### config.mk
export PLATFORM = ihp-sg13g2
export DESIGN_NAME = microseq_control
export DESIGN_NICKNAME = d
export VERILOG_FILES = /design/src/rtl/microseq_control.sv
export SDC_FILE = /design/constraint.sdc
export NUM_CORES = 1
export LEC_CHECK = 0
export ABC_CLOCK_PERIOD_IN_PS = 3000
export BUFFER_PORTS_ARGS = -buffer_cell sg13g2_buf_2
export CORE_AREA = 35 35 98 101
export CTS_CLUSTER_DIAMETER = 40
export DETAILED_ROUTE_END_ITERATION = 6
export DIE_AREA = 0 0 133 136
export PLACE_DENSITY = 0.73
export SYNTH_ARGS = -nofsm -noshare
export SYNTH_HDL_FRONTEND = slang
export SYNTH_SLANG_ARGS = --single-unit
### constraint.sdc
create_clock -name CLK -period 3 [get_ports CLK]
set_input_delay 0.45 -clock CLK [delete_from_list [all_inputs] [get_ports CLK]]
set_output_delay 0.45 -clock CLK [all_outputs]
set_load 0.01 [all_outputs]
### src/rtl/microseq_control.sv
// rtl/microseq_control.sv - T-state microcode sequencer producing a registered 16-bit control word.
module microseq_control #(
    parameter int OPW   = 4,
    parameter int STEPS = 8
) (
    input  logic                     CLK,
    input  logic                     RST,
    input  logic [OPW-1:0]           command,
    input  logic [1:0]               flags,
    input  logic                     stall,
    output logic [15:0]              ctrl_wrd,
    output logic [$clog2(STEPS)-1:0] step,
    output logic                     instr_done,
    output logic                     halted
);
    localparam int SW = $clog2(STEPS);

    localparam logic [15:0] C_HLT = 16'h8000, C_AI = 16'h4000, C_AO = 16'h2000, C_BI = 16'h1000;
    localparam logic [15:0] C_MI  = 16'h0800, C_RR = 16'h0400, C_RW = 16'h0200, C_II = 16'h0100;
    localparam logic [15:0] C_IO  = 16'h0080, C_CI = 16'h0040, C_CO = 16'h0020, C_CE = 16'h0010;
    localparam logic [15:0] C_SUB = 16'h0008, C_ALUO = 16'h0004, C_DI = 16'h0002, C_FL = 16'h0001;

    logic [15:0]   ctrl_q, ctrl_d;
    logic [SW-1:0] step_q, step_d;
    logic          done_q, done_d;
    logic          halted_q, halted_d;
    logic          prefetch_q, prefetch_d;

    logic          undef;
    logic [3:0]    op;
    logic [SW-1:0] last_step;
    logic [SW-1:0] next_step;

    function automatic logic [15:0] microcode(input logic [SW-1:0] s, input logic [3:0] opc,
                                              input logic [1:0] f);
        logic [15:0] w;
        w = 16'h0000;
        if (s == SW'(0)) begin
            w = C_CO | C_MI;
        end else if (s == SW'(1)) begin
            w = C_RR | C_II | C_CE;
        end else if (s == SW'(2)) begin
            case (opc)
                4'h1, 4'h2, 4'h7: w = C_IO | C_MI;
                4'h3: w = C_ALUO | C_AI | C_FL;
                4'h4: w = C_ALUO | C_BI | C_FL;
                4'h5: w = C_SUB | C_ALUO | C_AI | C_FL;
                4'h6: w = C_SUB | C_ALUO | C_BI | C_FL;
                4'h8: w = C_IO | C_CI;
                4'h9: w = C_AO | C_DI;
                4'hA: w = C_HLT;
                4'hB: w = f[1] ? (C_IO | C_CI) : 16'h0000;
                4'hC: w = f[0] ? (C_IO | C_CI) : 16'h0000;
                default: w = 16'h0000;
            endcase
        end else if (s == SW'(3)) begin
            case (opc)
                4'h1: w = C_RR | C_AI;
                4'h2: w = C_RR | C_BI;
                4'h7: w = C_AO | C_RW;
                default: w = 16'h0000;
            endcase
        end
        return w;
    endfunction

    always_comb begin
        ctrl_d     = ctrl_q;
        step_d     = step_q;
        done_d     = done_q;
        halted_d   = halted_q;
        prefetch_d = prefetch_q;
        next_step  = step_q;

        // Any opcode bit above the 4-bit field marks the instruction undefined.
        undef     = (command >> 4) != '0;
        op        = undef ? 4'h0 : command[3:0];
        last_step = (op == 4'h1 || op == 4'h2 || op == 4'h7) ? SW'(3) : SW'(2);

        if (!halted_q) begin
            if (stall) begin
                ctrl_d = 16'h0000;
                done_d = 1'b0;
            end else begin
                // >= also catches an opcode swap mid-instruction that shortens L.
                if (prefetch_q || step_q >= last_step) begin
                    next_step = '0;
                end else begin
                    next_step = step_q + SW'(1);
                end
                prefetch_d = 1'b0;
                step_d     = next_step;
                ctrl_d     = microcode(next_step, op, flags);
                done_d     = (next_step == last_step);
                halted_d   = ctrl_d[15];
            end
        end
    end

    always_ff @(posedge CLK) begin
        if (RST) begin
            ctrl_q     <= 16'h0000;
            step_q     <= '0;
            done_q     <= 1'b0;
            halted_q   <= 1'b0;
            prefetch_q <= 1'b1;
        end else begin
            ctrl_q     <= ctrl_d;
            step_q     <= step_d;
            done_q     <= done_d;
            halted_q   <= halted_d;
            prefetch_q <= prefetch_d;
        end
    end

    assign ctrl_wrd   = ctrl_q;
    assign step       = step_q;
    assign instr_done = done_q;
    assign halted     = halted_q;
endmodule
=== Word level (Yosys, flattened, before mapping) ===
Index checks and enable logic that the tools add are counted.

* Bits in registers: 22
* Bits of input ports: 9

* Order comparisons: 1
* Mux-type cells: 16
* Add/sub/neg operators: 1
* Equal/unequal tests: 16
* Bitwise gates (word level): 2
* Reductions and logical operators: 6

{| class="wikitable"
|+ Operators with widths
! operator !! number
|-
| case mux 16 bit (10 select lines) || 1
|-
| 2-to-1 mux 16 bit || 4
|-
| case mux 15 bit (3 select lines) || 1
|-
| equality test 4 bit (second input constant) || 5
|-
| equality test 4 x 3 -> 1 bit (second input constant) || 4
|-
| 2-to-1 mux 8 bit || 2
|-
| 2-to-1 mux 15 bit || 1
|-
| 2-to-1 mux 3 bit || 3
|-
| equality test 4 x 2 -> 1 bit (second input constant) || 2
|-
| equality test 3 x 2 -> 1 bit (second input constant) || 2
|-
| equality test 4 x 1 -> 1 bit (second input constant) || 1
|-
| 2-to-1 mux 1 bit || 4
|-
| adder 3 x 1 -> 3 bit (second input constant) || 1
|-
| equality test 3 x 1 -> 1 bit (second input constant) || 1
|-
| equality test 3 x 2 -> 1 bit || 1
|-
| >= comparator 3 x 2 -> 1 bit || 1
|-
| logical NOT 3 bit || 1
|-
| logical OR 1 bit || 3
|-
| OR reduction 3 bit || 1
|-
| inverter 1 bit || 2
|-
| AND reduction 2 bit || 1
|}

=== Logic depth before layout (Yosys ltp) ===
Gate-level depths: netlist of run 1.

* Word-level depth: 16
* Depth in mapped cells: 6
* Depth with buffers taken out: 4

=== Worst setup path before layout of run 1 ===
No wires, ideal clock.

* Path kind: input to register
* Start: input command[1]
* End: register step_q[0] (netlist: step[0])
* Arrival time: 1.127 ns
* Buffers on the path: 1
* Stages: 5
* Setup time: 0.119 ns
* Path slack: 1.754 ns
* Path through: buf_2 -> xor2_1 -> nand2_1 -> a221oi_1 -> and3_1

* Cells in the longest elaborated chain, start to end: 9
* Elaborated cells on any way between the ends: 11
* Classes of those cells: order compare (1); eq/ne (3); mux (4); reduce/logical (3)

{| class="wikitable"
|+ RTL lines
! element !! line !! source
|-
| from (decl) || 8 || <nowiki>input logic [OPW-1:0] command,</nowiki>
|-
| equality test 4 x 1 -> 1 bit / equality test 4 x 2 -> 1 bit (equally long branches) || 78 || <nowiki>last_step = (op == 4'h1 || op == 4'h2 || op == 4'h7) ? SW'(3) : SW'(2);</nowiki>
|-
| logical OR 1 bit || 78 ||
|-
| logical OR 1 bit * || 78 ||
|-
| 2-to-1 mux 1 bit * || 78 ||
|-
| >= comparator 3 x 2 -> 1 bit * || 86 || <nowiki>if (prefetch_q || step_q >= last_step) begin</nowiki>
|-
| logical OR 1 bit * || 86 ||
|-
| 2-to-1 mux 3 bit * || 86 ||
|-
| 2-to-1 mux 3 bit * || 81 || <nowiki>if (stall) begin</nowiki>
|-
| 2-to-1 mux 3 bit * || 80 || <nowiki>if (!halted_q) begin</nowiki>
|-
| to (signal assigned) || 109 || <nowiki>step_q <= step_d;</nowiki>
|-
| to (decl) || 24 || <nowiki>logic [SW-1:0] step_q, step_d;</nowiki>
|}

Mark *: on every way between the ends. The rest lies on a longest branch, timed or not. The select of a mux whose other input is x is not followed.
A chain may end at the register's enable or synchronous reset.

=== Worst setup path after layout of run 1 ===
* Start: input command[2]
* End: register step_q[0] (netlist: step[0])

The elaborated chain is that of the path after synthesis.

==> results of run 1 <==
area by class of cell:
| cell class | instances | area, µm² |
|---|---|---|
| Sequential cell | 19 | 930.8 |
| Clock inverter | 1 | 5.443 |
| Clock buffer | 5 | 45.36 |
| Multi-Input combinational cell | 76 | 758.4 |
| Fill cell | 230 | 1586 |
| Inverter | 5 | 27.22 |
| Tie cell | 20 | 145.2 |
| Timing Repair Buffer | 35 | 304.8 |
state kept, by name, indices dropped and copies added (netlist names):
signal,count
ctrl_wrd,14
step,2
halted,1
instr_done,1
prefetch_q,1
routing by layer:
metal | up-vias | global-route usage
Metal1 | 483 | -
Metal3 | 7 | 0.04671
Metal2 | 408 | 0.08114
Metal5 | - | 0
Metal4 | 0 | 0
cell families (layout without fill, tap and decap cells):
kind of cell / after synthesis / after routing / share of synthesized area
and+or+nand+nor: 43 / 43 / 0.2170
AOI/OAI and AO/OA: 29 / 29 / 0.1636
DFF: 19 / 19 / 0.5060
buffers and inverters: 16 / 46 / 0.07398
xor gates and xnor gates: 4 / 4 / 0.03156
other: 2 / 20 / 0.007891
worst max path at each step:
stage	from	endpoint	slack (ns)	cells past startpoint
after floorplan	command[1]	step[0]	1.75	5
after global placement	command[2]	step[0]	1.63	6
after detailed placement	command[2]	step[0]	1.59	6
after CTS	command[2]	step[0]	1.79	6
after global routing	stall	ctrl_wrd[12]	1.75	5
final	command[2]	step[0]	1.78	6
cell usage after synthesis:
cell type,n
a221oi_1,3
xnor2_1,2
buf_8,1
buf_1,6
nand3_1,3
nor3_1,5
a21oi_1,13
nand2_1,9
and4_1,1
a22oi_1,8
nand2b_1,3
nor2_1,9
buf_2,3
o21ai_1,3
inv_1,5
dfrbpq_1,19
nand4_1,2
nor3_2,1
tielo,1
nor4_2,1
buf_4,1
xor2_1,2
nor2b_1,2
or2_1,3
and3_1,3
tiehi,1
nor4_1,1
a21o_1,2
metrics by stage:
step	setup slack (ns)	cell area, µm²	utilization	std cells
after floorplan	1.754	1970	-	131
after global routing	1.747	2217	0.5830	161
after global placement	1.634	2166	0.5697	155
after CTS	1.794	2217	0.5830	161
after detailed placement	1.586	2166	0.5697	155
final	1.778	2217	0.5830	161
critical path, delay by kind of cell:
kind,cells,cell delay (ns)
AND/OR/NAND/NOR,3,0.42
buffers and inverters,2,0.20
AO/OA/AOI/OAI,1,0.23
report_power, final:
group,switching [µW],internal (µW)
logic,23.3,13.8
clock network,55.6,34.2
registers,2.55,345
total,81.4,393
==> impl_metrics.env, run 1 <==
export IMPL_status="complete, no violations"
export IMPL_hold_path_startpoint="ctrl_wrd[1]"
export IMPL_leakagePower_uw=0.1042
export IMPL_required_ns=3.08
export IMPL_vias=898
export IMPL_period_share=0.4073
export IMPL_tns_ns=0
export IMPL_hold_path_end="ctrl_wrd[1]"
export IMPL_wl_metal3_mm=1.614
export IMPL_drive_above_1_share=0.2174
export IMPL_total_power_uw=475.0
export IMPL_hold_buffers=0
export IMPL_clk_pin_slew_ns=0.06
export IMPL_diodes=0
export IMPL_die_h_um=136
export IMPL_most_common_layout_cells="buf_2 (33), dfrbpq_1 (19), tiehi (19)"
export IMPL_drtIter0Drc=54
export IMPL_synth_top_area_cell="dfrbpq_1"
export IMPL_postSynthCellCount=113
export IMPL_wl_metal2_mm=2.300
export IMPL_drtPass1Iterations=4
export IMPL_ios=30
export IMPL_route_metal4_wl_um=55
export IMPL_start_util=0.4838
export IMPL_cts_root_buf="buf_2"
export IMPL_synthesis_area_mm2=0.001840
export IMPL_fin_nets=171
export IMPL_hold_path_cell_count=2
export IMPL_cts_buffers=5
export IMPL_worstSetupStartpointType="primary input"
export IMPL_setup_viol=0
export IMPL_r2r_setup_slack_ns=1.90
export IMPL_drc=0
export IMPL_worstPathMaxFanout=6
export IMPL_grt_pass1_wl_mm=6.004
export IMPL_irDropWorstVdd_uv=1295
export IMPL_synth_top_cell_area_share=0.5060
export IMPL_critical_path_max_stage_delay_ns=0.23
export IMPL_ant_nets=0
export IMPL_globalplace_congestion=0.4778
export IMPL_avgSynthCellArea_um2=16.28
export IMPL_cts_sinks=19
export IMPL_cp_common_cell="and3_1"
export IMPL_hold_viol_final=0
export IMPL_postCtsSetupBuffers=0
export IMPL_overflow=0
export IMPL_path_class="in -> reg"
export IMPL_syn_to_final_growth_pct=20.51
export IMPL_hold_ws_ns=0.3085
export IMPL_reg2reg_depth=4
export IMPL_relSlewSlack=0.8905
export IMPL_drv_fanout=0
export IMPL_yosysWarnings=1
export IMPL_cp_slowest_cell="a221oi_1"
export IMPL_grt_pass1_vias=936
export IMPL_core_area_mm2=0.003803
export IMPL_cap_violations=0
export IMPL_path_cells="buf_2, buf_1, and3_1, nor3_1, a221oi_1, and3_1"
export IMPL_worst_pin_slew_ns=0.2745
export IMPL_ys_types=28
export IMPL_fp_dieW_um=133
export IMPL_layout_commonest_cell="buf_2"
export IMPL_grt_total_usage=0.03094
export IMPL_via_per_inst=5.578
export IMPL_top_layer="Metal4"
export IMPL_fmax_mhz=818.5
export IMPL_skew_ns=0.01272
export IMPL_ys_top_cells_by_area="dfrbpq_1 (51%), a21oi_1 (6.4%), a22oi_1 (4.7%)"
export IMPL_r2r_start="halted"
export IMPL_yosys_register_bits=19
export IMPL_wl_mm=3.970
export IMPL_grt_max_degree=9
export IMPL_cts_tree="built"
export IMPL_clockBufferDepth=2
export IMPL_io_buffers=28
export IMPL_wl_per_cell_um=24.66
export IMPL_htreeDepth=2
export IMPL_slew_violations=0
export IMPL_min_period_ns=1.222
export IMPL_grt_setup_unrepaired="no"
export IMPL_end_kind="flop"
export IMPL_core_rowCount=16
export IMPL_dieArea_mm2=0.01809
export IMPL_reg2reg_to="ctrl_wrd[12]"
export IMPL_insertion_delay_ns=0.20
export IMPL_cts_resized_gates=0
export IMPL_hold_path_class="reg -> reg"
export IMPL_antenna_found_initial=0
export IMPL_dp_hpwl_mm=3.305
export IMPL_cp_arrival_ns=1.30
export IMPL_seq_area_frac_synth=0.5060
export IMPL_power_density_mw_per_mm2=214.2
export IMPL_nWellTaps=0
(Power assumes the default switching activity.)
==> run 2: changes to the inputs <==
==> config.mk (replaced) <==
export PLATFORM = ihp-sg13g2
export DESIGN_NAME = microseq_control
export DESIGN_NICKNAME = d
export VERILOG_FILES = /design/src/rtl/microseq_control.sv
export SDC_FILE = /design/constraint.sdc
export NUM_CORES = 1
export LEC_CHECK = 0
export ABC_AREA = 1
export ABC_CLOCK_PERIOD_IN_PS = 1050
export BUFFER_PORTS_ARGS = -buffer_cell sg13g2_buf_2
export CORE_MARGIN = 35
export CORE_UTILIZATION = 47
export CTS_CLUSTER_DIAMETER = 40
export DETAILED_ROUTE_END_ITERATION = 6
export PLACE_DENSITY = 0.76
export SYNTH_ARGS = -nofsm -noshare
export SYNTH_HDL_FRONTEND = slang
export SYNTH_SLANG_ARGS = --single-unit
==> constraint.sdc (replaced) <==
create_clock -name CLK -period 1.05 [get_ports CLK]
set_input_delay 0.1575 -clock CLK [delete_from_list [all_inputs] [get_ports CLK]]
set_output_delay 0.1575 -clock CLK [all_outputs]
set_load 0.01 [all_outputs]
==> impl_metrics.env, run 2 <==
export IMPL_overflow=0
export IMPL_core_area_mm2=0.003538
export IMPL_grt_pass1_vias=865
export IMPL_end_kind="flop"
export IMPL_fmax_mhz=1027
export IMPL_yosys_register_bits=19
export IMPL_wl_metal3_mm=1.671
export IMPL_r2r_start="halted"
export IMPL_crit_end="ctrl_wrd[9]"
export IMPL_postCtsSetupBuffers=0
export IMPL_antenna_found_initial=0
export IMPL_setup_viol=0
export IMPL_grt_use_metal4=0
export IMPL_most_common_layout_cells="buf_2 (33), a21oi_1 (20), nand2_1 (19), dfrbpq_1 (19), tiehi (19)"
export IMPL_irDropWorstVdd_uv=5834
export IMPL_path_class="reg -> reg"
export IMPL_hold_buffers=0
export IMPL_cts_root_buf="buf_2"
export IMPL_status="complete, no violations"
export IMPL_worst_pin_slew_ns=0.2550
export IMPL_grt_total_usage=0.02890
export IMPL_ff_latch_area_um2=930.8
export IMPL_critical_path_max_stage_delay_ns=0.26
export IMPL_wl_per_cell_um=21.45
export IMPL_hold_path_class="in -> reg"
export IMPL_via_per_inst=5.063
export IMPL_required_ns=1.12
export IMPL_r2r_setup_slack_ns=0.08
export IMPL_postSynthCellCount=123
export IMPL_grt_max_degree=9
export IMPL_route_metal4_wl_um=33
export IMPL_power_density_mw_per_mm2=602.1
export IMPL_drc=0
export IMPL_hold_path_startpoint="RST"
export IMPL_cts_sinks=19
export IMPL_globalplace_congestion=0.4984
export IMPL_cp_arrival_ns=1.04
export IMPL_reg2reg_to="ctrl_wrd[9]"
export IMPL_synth_common_cells="a21oi_1 (20), dfrbpq_1 (19), nand2_1 (19)"
export IMPL_fp_dieW_um=132.4
export IMPL_use_metal3=0.05016
export IMPL_total_power_uw=1338
export IMPL_nWellTaps=0
export IMPL_ant_nets=0
export IMPL_placed_area_mm2=0.002172
export IMPL_stdcell_area_mm2=0.002223
export IMPL_clockBufferDepth=2
export IMPL_synth_top_cell_area_share=0.5080
export IMPL_path_cells="inv_8, nand2_2, nor2_1, nand3_1, or2_1, a21oi_1"
export IMPL_multiInputGateArea_um2=673.1
export IMPL_gr_usage_metal2=0.06705
export IMPL_yosysWarnings=1
export IMPL_cap_violations=0
export IMPL_ys_types=26
export IMPL_cp_slowest_cell="dfrbpq_1"
export IMPL_diodes=0
export IMPL_period_share=0.9276
export IMPL_grt_pass1_wl_mm=5.479
export IMPL_synthFlopType="dfrbpq_1"
export IMPL_fin_nets=184
export IMPL_largest_reg_flops=14
export IMPL_drive_above_1_share=0.2356
export IMPL_syn_to_final_growth_pct=21.29
export IMPL_layout_commonest_cell="buf_2"
export IMPL_reg2reg_depth=6
export IMPL_die_h_um=132.4
export IMPL_crit_family="simple AND/OR/NAND/NOR gates"
export IMPL_insertion_delay_ns=0.19
export IMPL_worstSetupStartpointType="flop"
export IMPL_wl_mm=3.732
export IMPL_min_period_ns=0.9740
export IMPL_seq_area_frac_synth=0.5080
export IMPL_ios=30
export IMPL_grt_busiest_layer="Metal2"
export IMPL_ys_top_cells_by_area="dfrbpq_1 (51%), a21oi_1 (9.9%), nand2_1 (7.5%)"
export IMPL_avgSynthCellArea_um2=14.90
export IMPL_io_buffers=28
export IMPL_grt_setup_unrepaired="no"
export IMPL_tns_ns=0
export IMPL_cp_num_buf_inv=1
export IMPL_skew_ns=0.007703
export IMPL_drv_fanout=0
export IMPL_clk_pin_slew_ns=0.06
export IMPL_cts_tree="built"
export IMPL_hold_viol_final=0
export IMPL_drtPass1Iterations=4
export IMPL_post_synth_top_count_cell="a21oi_1"
export IMPL_slew_violations=0
export IMPL_drtIter0Drc=29
export IMPL_worstPathMaxFanout=6
export IMPL_synthesis_area_mm2=0.001833
export IMPL_relSlewSlack=0.8983
export IMPL_synth_top_area_cell="dfrbpq_1"
export IMPL_start_util=0.5179
export IMPL_crit_cells=6
export IMPL_dieArea_mm2=0.01754
export IMPL_leakagePower_uw=0.09095
export IMPL_fill_cells=193
export IMPL_wl_metal2_mm=2.027
export IMPL_cts_buffers=5
export IMPL_vias=881
export IMPL_dp_hpwl_mm=3.174
export IMPL_core_rowCount=15
export IMPL_cts_resized_gates=0
export IMPL_htreeDepth=2
export IMPL_crit_start="halted"
[run 2: changes by cell type in the layout (fill, tap and decap cells not counted), moves of 5 or more]
cell     change
nor3_1       -5
a22oi_1      -5
nand2_1     +10
inv_1       +12
a21oi_1      +7
[run 2: worst min-delay path by stage]
stage,slack (ns),cells after the start,endpoint
4_1_cts,0.14,2,instr_done
6_report,0.15,2,instr_done
3_3_place_gp,0.28,2,ctrl_wrd[15]
5_1_grt,0.13,2,ctrl_wrd[2]
3_5_place_dp,0.29,2,ctrl_wrd[6]
2_1_floorplan,0.21,1,ctrl_wrd[11]
[run 2: per-stage QoR]
stage | std cells | worst slack (ns) | hold slack [ns] | util
2_1_floorplan | 141 | 0.1240 | 0.2102 | -
3_3_place_gp | 168 | 0.06888 | 0.2806 | 0.6138
3_5_place_dp | 168 | 0.05555 | 0.2930 | 0.6138
4_1_cts | 174 | 0.07331 | 0.1365 | 0.6282
5_1_grt | 174 | 0.002582 | 0.1326 | 0.6282
6_report | 174 | 0.07602 | 0.1519 | 0.6282
[run 2: kinds of logic (layout without fill, tap and decap cells)]
logic type	after synthesis	count (layout)	synth area share
other cells	2	20	0.007921
xor+xnor	1	1	0.007921
simple gates	47	47	0.2208
compound gates	27	27	0.1386
flops	19	19	0.5080
buf+inv	27	60	0.1168
[run 2: layer usage]
metal   vias up  share of wire
Metal3        8           0.45
Metal2      383           0.54
Metal5        -              0
Metal4        0         0.0088
Metal1      490              -
[run 2: layout make-up]
class	instances	area share
Clock inverter	1	0.002449
Inverter	21	0.05959
Timing Repair Buffer	33	0.1306
Sequential cell	19	0.4188
Clock buffer	5	0.02041
Multi-Input combinational cell	75	0.3029
Tie cell	20	0.06531
[run 2: power breakdown]
part / internal (µW) / switching [µW]
Sequential: 988 / 7.29
Clock: 97.5 / 152
Combinational: 33.7 / 59.3
==> run 3: changes to the inputs <==
--- a/config.mk
+++ b/config.mk
@@ -6,13 +6,14 @@
 export NUM_CORES = 1
 export LEC_CHECK = 0
 export ABC_AREA = 1
-export ABC_CLOCK_PERIOD_IN_PS = 1050
+export ABC_CLOCK_PERIOD_IN_PS = 1100
 export BUFFER_PORTS_ARGS = -buffer_cell sg13g2_buf_2
-export CORE_MARGIN = 35
-export CORE_UTILIZATION = 47
+export CORE_AREA = 35 35 98 101
 export CTS_CLUSTER_DIAMETER = 40
 export DETAILED_ROUTE_END_ITERATION = 6
-export PLACE_DENSITY = 0.76
+export DIE_AREA = 0 0 133 136
+export GPL_TIMING_DRIVEN = 0
+export PLACE_DENSITY = 0.73
 export SYNTH_ARGS = -nofsm -noshare
 export SYNTH_HDL_FRONTEND = slang
 export SYNTH_SLANG_ARGS = --single-unit
==> constraint.sdc (replaced) <==
create_clock -name CLK -period 1.1 [get_ports CLK]
set_input_delay 0.165 -clock CLK [delete_from_list [all_inputs] [get_ports CLK]]
set_output_delay 0.165 -clock CLK [all_outputs]
set_load 0.01 [all_outputs]
==> impl_metrics.env, run 3 (synthesis results as in run 2) <==
export IMPL_end_kind="flop"
export IMPL_setup_viol=0
export IMPL_worstPathMaxFanout=8
export IMPL_ff_latch_area_um2=930.8
export IMPL_p_sw_frac=0.1739
export IMPL_cap_violations=0
export IMPL_wl_mm=3.992
export IMPL_slew_violations=0
export IMPL_cts_buffers=5
export IMPL_power_internal_uw=1069
export IMPL_cts_root_buf="buf_2"
export IMPL_path_cells="buf_16, inv_8, nand2_2, nor2_1, nand4_1, nor2b_1, nor2b_2"
export IMPL_required_ns=1.19
export IMPL_vias=904
export IMPL_pre_cts_ws_ns=0.07916
export IMPL_grt_total_usage=0.03039
export IMPL_most_common_layout_cells="buf_2 (34), a21oi_1 (20), nand2_1 (19), dfrbpq_1 (19), tiehi (19)"
export IMPL_ios=30
export IMPL_worst_pin_slew_ns=0.2196
export IMPL_largest_reg_flops=14
export IMPL_hold_path_class="in -> reg"
export IMPL_leakagePower_uw=0.1021
export IMPL_insertion_delay_ns=0.20
export IMPL_clk_pin_slew_ns=0.06
export IMPL_htreeDepth=2
export IMPL_multiInputGateArea_um2=673.1
export IMPL_relSlewSlack=0.9124
export IMPL_hold_buffers=0
export IMPL_io_buffers=28
export IMPL_p_clk_frac=0.196
export IMPL_layout_commonest_cell="buf_2"
export IMPL_power_switching_uw=225.1
export IMPL_core_area_mm2=0.003803
export IMPL_dieArea_mm2=0.01809
export IMPL_irDropWorstVdd_uv=2301
export IMPL_drtIter0Drc=20
export IMPL_dp_hpwl_mm=3.284
export IMPL_antenna_found_initial=0
export IMPL_fin_nets=189
export IMPL_cts_tree="built"
export IMPL_path_class="reg -> reg"
export IMPL_die_h_um=136
export IMPL_worst_slack_ns=0.08738
export IMPL_crit_start="halted"
export IMPL_min_period_ns=1.013
export IMPL_drive_above_1_share=0.2402
export IMPL_r2r_setup_slack_ns=0.09
export IMPL_globalplace_congestion=0.4978
export IMPL_wl_per_cell_um=22.30
export IMPL_ant_nets=0
export IMPL_grt_max_degree=9
export IMPL_grt_pass1_vias=924
export IMPL_worstSetupStartpointType="flop"
export IMPL_total_power_uw=1294
export IMPL_drc=0
export IMPL_power_density_mw_per_mm2=563.1
export IMPL_diodes=0
export IMPL_grt_pass1_wl_mm=5.781
export IMPL_overflow=0
export IMPL_period_share=0.9206
export IMPL_r2r_start="halted"
export IMPL_critical_path_max_stage_delay_ns=0.22
export IMPL_hold_viol_final=0
export IMPL_fill_cells=218
export IMPL_combPwrFrac=0.071
export IMPL_status="complete, no violations"
export IMPL_nWellTaps=0
export IMPL_via_per_inst=5.050
export IMPL_clockBufferDepth=2
export IMPL_drtPass1Iterations=4
export IMPL_fp_dieW_um=133
export IMPL_seq_power_share=0.733
export IMPL_start_util=0.4819
export IMPL_hold_path_startpoint="RST"
export IMPL_fmax_mhz=987.5
export IMPL_cts_sinks=19
export IMPL_drv_fanout=0
export IMPL_syn_to_final_growth_pct=25.45
export IMPL_cp_arrival_ns=1.10
export IMPL_cp_slowest_cell="dfrbpq_1"
export IMPL_skew_ns=0.007795
export IMPL_core_rowCount=16
## run 3: cell types whose count changed in the layout (fill, tap and decap cells not counted), sizes merged
cell	delta
buf	+5
## run 3: cell type report
class,count,area share
inverters,21,0.05762
clock inverters,1,0.002368
plain buffers,6,0.03552
tie cells,20,0.06314
clock buffers,5,0.01973
repair buffers,32,0.1239
multi-input cells,75,0.2928
flip-flops and latches,19,0.4049
## run 3: path summary, 6_finish.rpt
path                       end  cells past startpoint
setup / recovery  ctrl_wrd[10]                      7
hold reg to reg   ctrl_wrd[15]                      2
hold / removal    ctrl_wrd[11]                      2
setup reg to reg  ctrl_wrd[10]                      7
## run 3: critical path, delay by kind of cell (launching register included)
family / cells / cell delay, ns
and+or+nand+nor: 5 / 0.56
DFF: 1 / 0.22
buffers and inverters: 2 / 0.12
## run 3: what timing repair did
item / CTS / global route
gates resized for setup: 0 / 1
endpoints found under the setup margin: 0 / 5
setup buffers: 0 / 2
## run 3: stage by stage
| stage | hold slack (ns) | utilization | std cells | instance area, µm² | setup TNS, ns |
|---|---|---|---|---|---|
| finish | 0.1382 | 0.6045 | 179 | 2299 | 0 |
| global route | 0.1230 | 0.6045 | 179 | 2299 | -0.004054 |
| CTS | 0.1226 | 0.6002 | 177 | 2283 | 0 |
| detailed placement | 0.2895 | 0.5868 | 171 | 2232 | 0 |
| global placement | 0.2830 | 0.5830 | 169 | 2217 | 0 |
| floorplan | 0.2177 | - | 141 | 1963 | 0 |
## run 3: per-layer routing
layer,GRT usage,routed length (µm),share of wire
Metal3,0.05218,1798,0.45
Metal2,0.07150,2123,0.53
Metal4,0,71,0.018
Metal5,0,0,0
## run 3: power by group through the flow
| stage | clock network, µW | logic [µW] | registers (µW) |
|---|---|---|---|
| global route | 290 | 104 | 946 |
| global placement | 0 | 87.7 | 965 |
| floorplan | 0 | 51.0 | 967 |
| CTS | 268 | 90.7 | 947 |
| detailed placement | 0 | 90.4 | 965 |
| finish | 254 | 92.1 | 948 |
